==> config.mk <==
export PLATFORM = ihp-sg13g2
export DESIGN_NAME = img_byte_buffer
export DESIGN_NICKNAME = d
export VERILOG_FILES = /design/src/rtl/img_byte_buffer.sv
export SDC_FILE = /design/constraint.sdc
export NUM_CORES = 2
export LEC_CHECK = 0
export BUFFER_PORTS_ARGS = -buffer_cell sg13g2_buf_4
export CAP_MARGIN = 20
export CORE_UTILIZATION = 55
export CTS_BUF_LIST = sg13g2_buf_8
export CTS_CLUSTER_DIAMETER = 100
export DETAILED_ROUTE_END_ITERATION = 7
export PLACE_DENSITY = 0.82
export SKIP_LAST_GASP = 1
export SLEW_MARGIN = 30
export SYNTH_ARGS = -nofsm -noshare
export SYNTH_HDL_FRONTEND = slang
export SYNTH_SLANG_ARGS = --single-unit
export TNS_END_PERCENT = 100
==> constraint.sdc <==
create_clock -name clk -period 35.5 [get_ports clk]
set_clock_uncertainty 0.15 [all_clocks]
set_input_delay 1.775 -clock clk [delete_from_list [all_inputs] [get_ports clk]]
set_output_delay 1.775 -clock clk [all_outputs]
set_load 0.05 [all_outputs]
==> src/rtl/img_byte_buffer.sv <==
// Packs host-link bytes into one IMG_BITS image word and holds it until the controller clears it.
// img_buffer_full rises 1 cycle after the last accept; rx_ready is low while full or while buf_clear is high.
module img_byte_buffer #(
    parameter int IMG_BITS = 904,
    parameter int BYTE_W   = 8,
    localparam int NUM_BEATS = IMG_BITS / BYTE_W,
    localparam int CNT_W     = $clog2(NUM_BEATS + 1)
) (
    input  logic                clk,
    input  logic                rst,
    input  logic [BYTE_W-1:0]   rx_data,
    input  logic                rx_valid,
    output logic                rx_ready,
    input  logic                buf_clear,
    output logic [IMG_BITS-1:0] img_out,
    output logic                img_buffer_full,
    output logic [CNT_W-1:0]    beat_count,
    output logic                overflow
);

    typedef enum logic [1:0] {
        EMPTY = 2'd0,
        FILL  = 2'd1,
        FULL  = 2'd2
    } state_t;

    state_t state;
    state_t state_n;
    logic   accept;

    always_ff @(posedge clk or posedge rst) begin
        if (rst) begin
            state <= EMPTY;
        end else begin
            state <= state_n;
        end
    end

    always_comb begin
        state_n  = state;
        rx_ready = 1'b0;
        accept   = 1'b0;

        // buf_clear blocks the handshake so a beat offered alongside it is never half-taken.
        if (state != FULL) begin
            rx_ready = !buf_clear;
        end
        accept = rx_valid && rx_ready;

        if (buf_clear) begin
            state_n = EMPTY;
        end else begin
            case (state)
                EMPTY: begin
                    if (accept) begin
                        state_n = (NUM_BEATS == 1) ? FULL : FILL;
                    end
                end
                FILL: begin
                    if (accept && (beat_count == CNT_W'(NUM_BEATS - 1))) begin
                        state_n = FULL;
                    end
                end
                FULL: begin
                    state_n = FULL;
                end
                default: begin
                    state_n = EMPTY;
                end
            endcase
        end
    end

    // First beat ends up in the MSBs after NUM_BEATS left shifts.
    always_ff @(posedge clk or posedge rst) begin
        if (rst) begin
            img_out <= '0;
        end else if (accept) begin
            img_out <= {img_out[IMG_BITS-BYTE_W-1:0], rx_data};
        end
    end

    always_ff @(posedge clk or posedge rst) begin
        if (rst) begin
            beat_count <= '0;
        end else if (buf_clear) begin
            beat_count <= '0;
        end else if (accept) begin
            beat_count <= beat_count + CNT_W'(1);
        end
    end

    always_ff @(posedge clk or posedge rst) begin
        if (rst) begin
            img_buffer_full <= 1'b0;
        end else begin
            img_buffer_full <= (state_n == FULL);
        end
    end

    always_ff @(posedge clk or posedge rst) begin
        if (rst) begin
            overflow <= 1'b0;
        end else if (buf_clear) begin
            overflow <= 1'b0;
        end else if ((state == FULL) && rx_valid) begin
            overflow <= 1'b1;
        end
    end

endmodule

Word-level counts from Yosys, hierarchy flattened
Cells that the tools add are included.
{ "totals": {"regBits": 915, "output_inout_bits": 914, "elab_cells": 27} }
{ "classes": {"add_sub_neg": 1, "eq_ne": 5, "mux": 9, "reduce_logical": 7} }
{ "ops": {"columns": ["op", "count"], "rows": [
  ["$mux 7", 2],
  ["$add 7x1->7 const B", 1],
  ["$eq 7x7->1 const B", 1],
  ["$mux 2", 3],
  ["$pmux 2 s3", 1],
  ["$eq 2x2->1 const B", 2],
  ["$reduce_bool 2->1", 2],
  ["$logic_and 1x1->1", 3],
  ["$mux 1", 3],
  ["$eq 2x1->1 const B", 1],
  ["$logic_not 2->1", 1],
  ["$ne 2x2->1 const B", 1],
  ["$logic_not 1->1", 1]
]} }

Logic depth before layout (Yosys ltp)
{ "logic_depth": {"word_depth": 8, "ltp_mapped": 8, "ltp_nobuf": 4} }

Worst setup path after synthesis
No wires, ideal clock.
{ "synth_path": {"path_kind": "in2out", "from": "in buf_clear", "to": "out rx_ready", "t_arrival_ps": 2337, "required_time_ps": 33575, "slack_ps": 31238, "stages": 3, "n_path_buf": 2, "cell_sequence": "buf_2 > buf_1 > nor2_1"} }
{ "synth_via": {"elab_chain_cells": 2} }
{ "synth_rtl": {"columns": ["item", "line_no", "source"], "rows": [
  ["from (decl)", "14", "input logic buf_clear,"],
  ["$logic_not 1->1", "46", "rx_ready = !buf_clear;"],
  ["$mux 1", "45", "if (state != FULL) begin"],
  ["to (decl)", "13", "output logic rx_ready,"]
]} }
No other way between the ends.

Final worst setup path
{ "layout_path": {"from": "in rx_valid", "to": "reg img_out[646]"} }
{ "layout_via": {"elab_chain_cells": 1} }
{ "layout_rtl": {"columns": ["item", "line_no", "source"], "rows": [
  ["from (decl)", "12", "input logic rx_valid,"],
  ["$logic_and 1x1->1", "48", "accept = rx_valid && rx_ready;"],
  ["to (signal assigned)", "79", "img_out <= {img_out[IMG_BITS-BYTE_W-1:0], rx_data};"],
  ["to (decl)", "15", "output logic [IMG_BITS-1:0] img_out,"]
]} }
No other way between the ends.
A chain may end at the register's enable or synchronous reset.

==> run summary <==
Routability cong. - 0.631
Core area - 0.117 sq mm
Worst VDD drop - 0.316 mV
Root buf cell - buf_8
Setup slack, reg-to-reg - 32.41 ns
Vias - 21000
Number of fill cells - 4425
Routed len/inst - 45.8 um
Comb pwr share - 11.3%
Die ar. - 0.143 sq mm
Initial Util - 55.6%
CP Buf/Inv Count - 10
# Taps - 0
Max Clk Rate - 241 MHz
Failing checks - fanout limit
Share of layout cells above drive strength 1 - 34.0%
H-tree depth - 5
Register bit count reported by yosys - 914
Syn Inst Count - 1969
WHS Path Cells - 2
Cell Chain, Critical Path - buf_4 > nand2_2 > or2_1 > buf_1 > buf_1 > buf_1 > buf_1 > buf_1 > buf_1 > buf_1 > buf_1 > buf_1 > mux2_1
Synth warnings - 1
Clock-pin transition on the worst setup and hold timing paths - 0.03 ns
Worst endpoint data arrival time - 4.32 ns
Via density per instance - 6.45
Seq pwr share - 62.6%
P_int - 1.96 mW
Max Cap Viol - 0
CTS Buffer Depth - 4
CP Launch Type - input port
CTS tree - done
CP Class - input port to flip-flop
Ports - 926
Slowest-stage cell, CP - buf_1
Area of the multi-input gates - 0.0168 sq mm
Clock buffer count from CTS - 164
RSZ-0062 raised after global routing - no
Power per Cell Area - 29.9 mW/mm^2
Worst Hold Endpoint - overflow
Required time of the critical path - 35.67 ns
Clk sinks - 914
Final hold vios - 0
Worst slew margin - 88.2%
Drt pass-1 iters - 4
N_diodes - 0
Insertion delay to the later sink of the worst-skew pair - 0.44 ns
Worst hold path class - flip-flop to flip-flop
Core Rows - 90
Dpl hpwl - 121000 um
Setup violators final - 0
Crit-path most repeated cell - buf_1
Crit end category - flip-flop
Top-area cell type share of the netlist area - 69.1%
Final period util - 11.7%
CP max FO - 8
R2r endpoint - img_out[646]
Sw Ratio - 19.3%
Synthesis-to-finish area growth - 25.7%
Post-cts sizing count - 0
Sum Neg Setup Slack - 0 ns
Switching power - 0.468 mW
Pre-CTS WS - 30.92 ns
Outcome - complete, but fails checks
Min Tclk post-route - 4.15 ns
Largest net degree at the start of global routing - 17
DIE WIDTH - 378 um
Util after Layout - 69.8%
Port buffer count - 925
Crit-path max cell delay - 0.26 ns
DR iter-0 viols - 1413
Setup ws final - 31.35 ns
Reg-to-Reg Start - state[0]
Leakage - 3020 nW
Cell Area, Placed - 0.0772 sq mm
Max-fanout violation count - 1
Synthesized cell area - 0.0648 sq mm
HP Start - overflow
Clock power frac - 26.1%
Gr usage total - 13.2%
R2R cell count - 13
Antenna violations before repair - 0
DIE HEIGHT - 378 um
Detailed Route WL - 149000 um
Antenna Violating Nets Remaining - 0
Final nets - 3261
Worst-Margin Slew - 0.296 ns
Max Transition Viols Final - 0
Storage cell area - 0.0448 sq mm
# hold bufs at CTS - 0
Seq/Total Area, Yosys - 69.1%
CP delay by family, top - buffers and inverters
First-pass GRT wire length - 212000 um
Vias in the first global route - 22600
Post-CTS Setup Inserts - 0
Remaining Overflow, GRT - 0
Synth Net Count - 1981
Leading area contributor after synthesis - dfrbpq_1
Mapped Avg Cell Area - 32.9 sq um
Drc violations - 0
Count of cell types in the netlist - 23
Top cells by area, synth - dfrbpq_1 (69%), mux2_1 (25%), buf_16 (2.5%)
Design Area, Final - 0.0814 sq mm
Design Power - 2.43 mW
## cell type report
type                    instances  share of cell area (%)
flip-flops and latches        914                    55.0
multi-input cells             946                    20.7
repair buffers               1221                    19.1
clock buffers                 178                    5.16
clock inverters                 2                  0.0156
inverters                       2                  0.0134
## state kept, by name, summed over array words and instances, names as in the netlist
register	cells
overflow	1
img_out	904
beat_count	7
state	1
img_buffer_full	1
## stage by stage
stage,hold WS (ns),cells
floorplan,0.160,1969
global placement,0.128,3083
detailed placement,0.150,3083
CTS,0.160,3263
global route,0.182,3263
finish,0.163,3263
## cell usage after synthesis
| cell type | n |
|---|---|
| nand2_1 | 3 |
| xnor2_1 | 4 |
| buf_8 | 61 |
| mux2_1 | 906 |
| or2_1 | 2 |
| a21oi_1 | 2 |
| nand2b_2 | 1 |
| buf_2 | 1 |
| nand3b_1 | 1 |
| and2_1 | 1 |
| buf_16 | 35 |
| inv_1 | 2 |
| nand2_2 | 2 |
| nor4_1 | 3 |
| nor4_2 | 1 |
| nor3_1 | 1 |
| dfrbpq_1 | 914 |
| buf_4 | 8 |
| nor2_1 | 11 |
| nor2b_1 | 4 |
| nand2b_1 | 3 |
| buf_1 | 2 |
| xor2_1 | 1 |
## tightest hold or removal path, delay by kind of cell (launching register included)
kind / cells / cell delay, ns
flip-flops: 1 / 0.19
AO/OA/AOI/OAI: 1 / 0.06
AND/OR/NAND/NOR: 1 / 0.04
## cell usage in the layout, fill, tap and decap left out
cell,count
or2_1,2
dfrbpq_1,914
nand2_1,3
inv_1,3
xnor2_1,4
and2_1,1
mux2_1,906
nand2b_2,1
buf_4,925
nor4_1,3
buf_1,296
nand2_2,2
nor3_1,1
nor2_1,11
xor2_1,1
buf_8,178
a21oi_1,2
nor4_2,1
nand3b_1,1
nor2b_1,4
inv_2,1
nand2b_1,3
## how the worst max path moves through the flow
stage / from / to / slack, ns / depth (start not counted)
after floorplan: rst / beat_count[0] / 18.06 / 1
after global placement: rx_valid / img_out[645] / 31.04 / 13
after detailed placement: rx_valid / img_out[644] / 30.92 / 13
after CTS: rx_valid / img_out[646] / 31.40 / 13
after global routing: rx_valid / img_out[646] / 31.19 / 13
final: rx_valid / img_out[646] / 31.35 / 13
## metal layers
layer / global-route usage, % / wire length, um
Metal3: 20.3 / 64500
Metal2: 33.7 / 82100
Metal5: 0 / 0
Metal4: 0.150 / 2810
## cells by family (layout without fill, tap and decap cells)
family,Yosys count,after routing,share of synthesized area (%)
compound gates,2,2,0.0280
xor+xnor,5,5,0.112
buf+inv,109,1403,4.90
flops,914,914,69.1
mux,906,906,25.4
simple gates,33,33,0.470
## power groups by stage
stage          Sequential [mW]  Combinational [mW]  Clock (mW)
2_1_floorplan             1.69              0.0879           0
3_3_place_gp              1.53               0.272           0
3_5_place_dp              1.53               0.276           0
4_1_cts                   1.52               0.276       0.632
5_1_grt                   1.53               0.285       0.671
6_report                  1.52               0.275       0.634
Note: power is estimated with default switching activity, not from simulation.
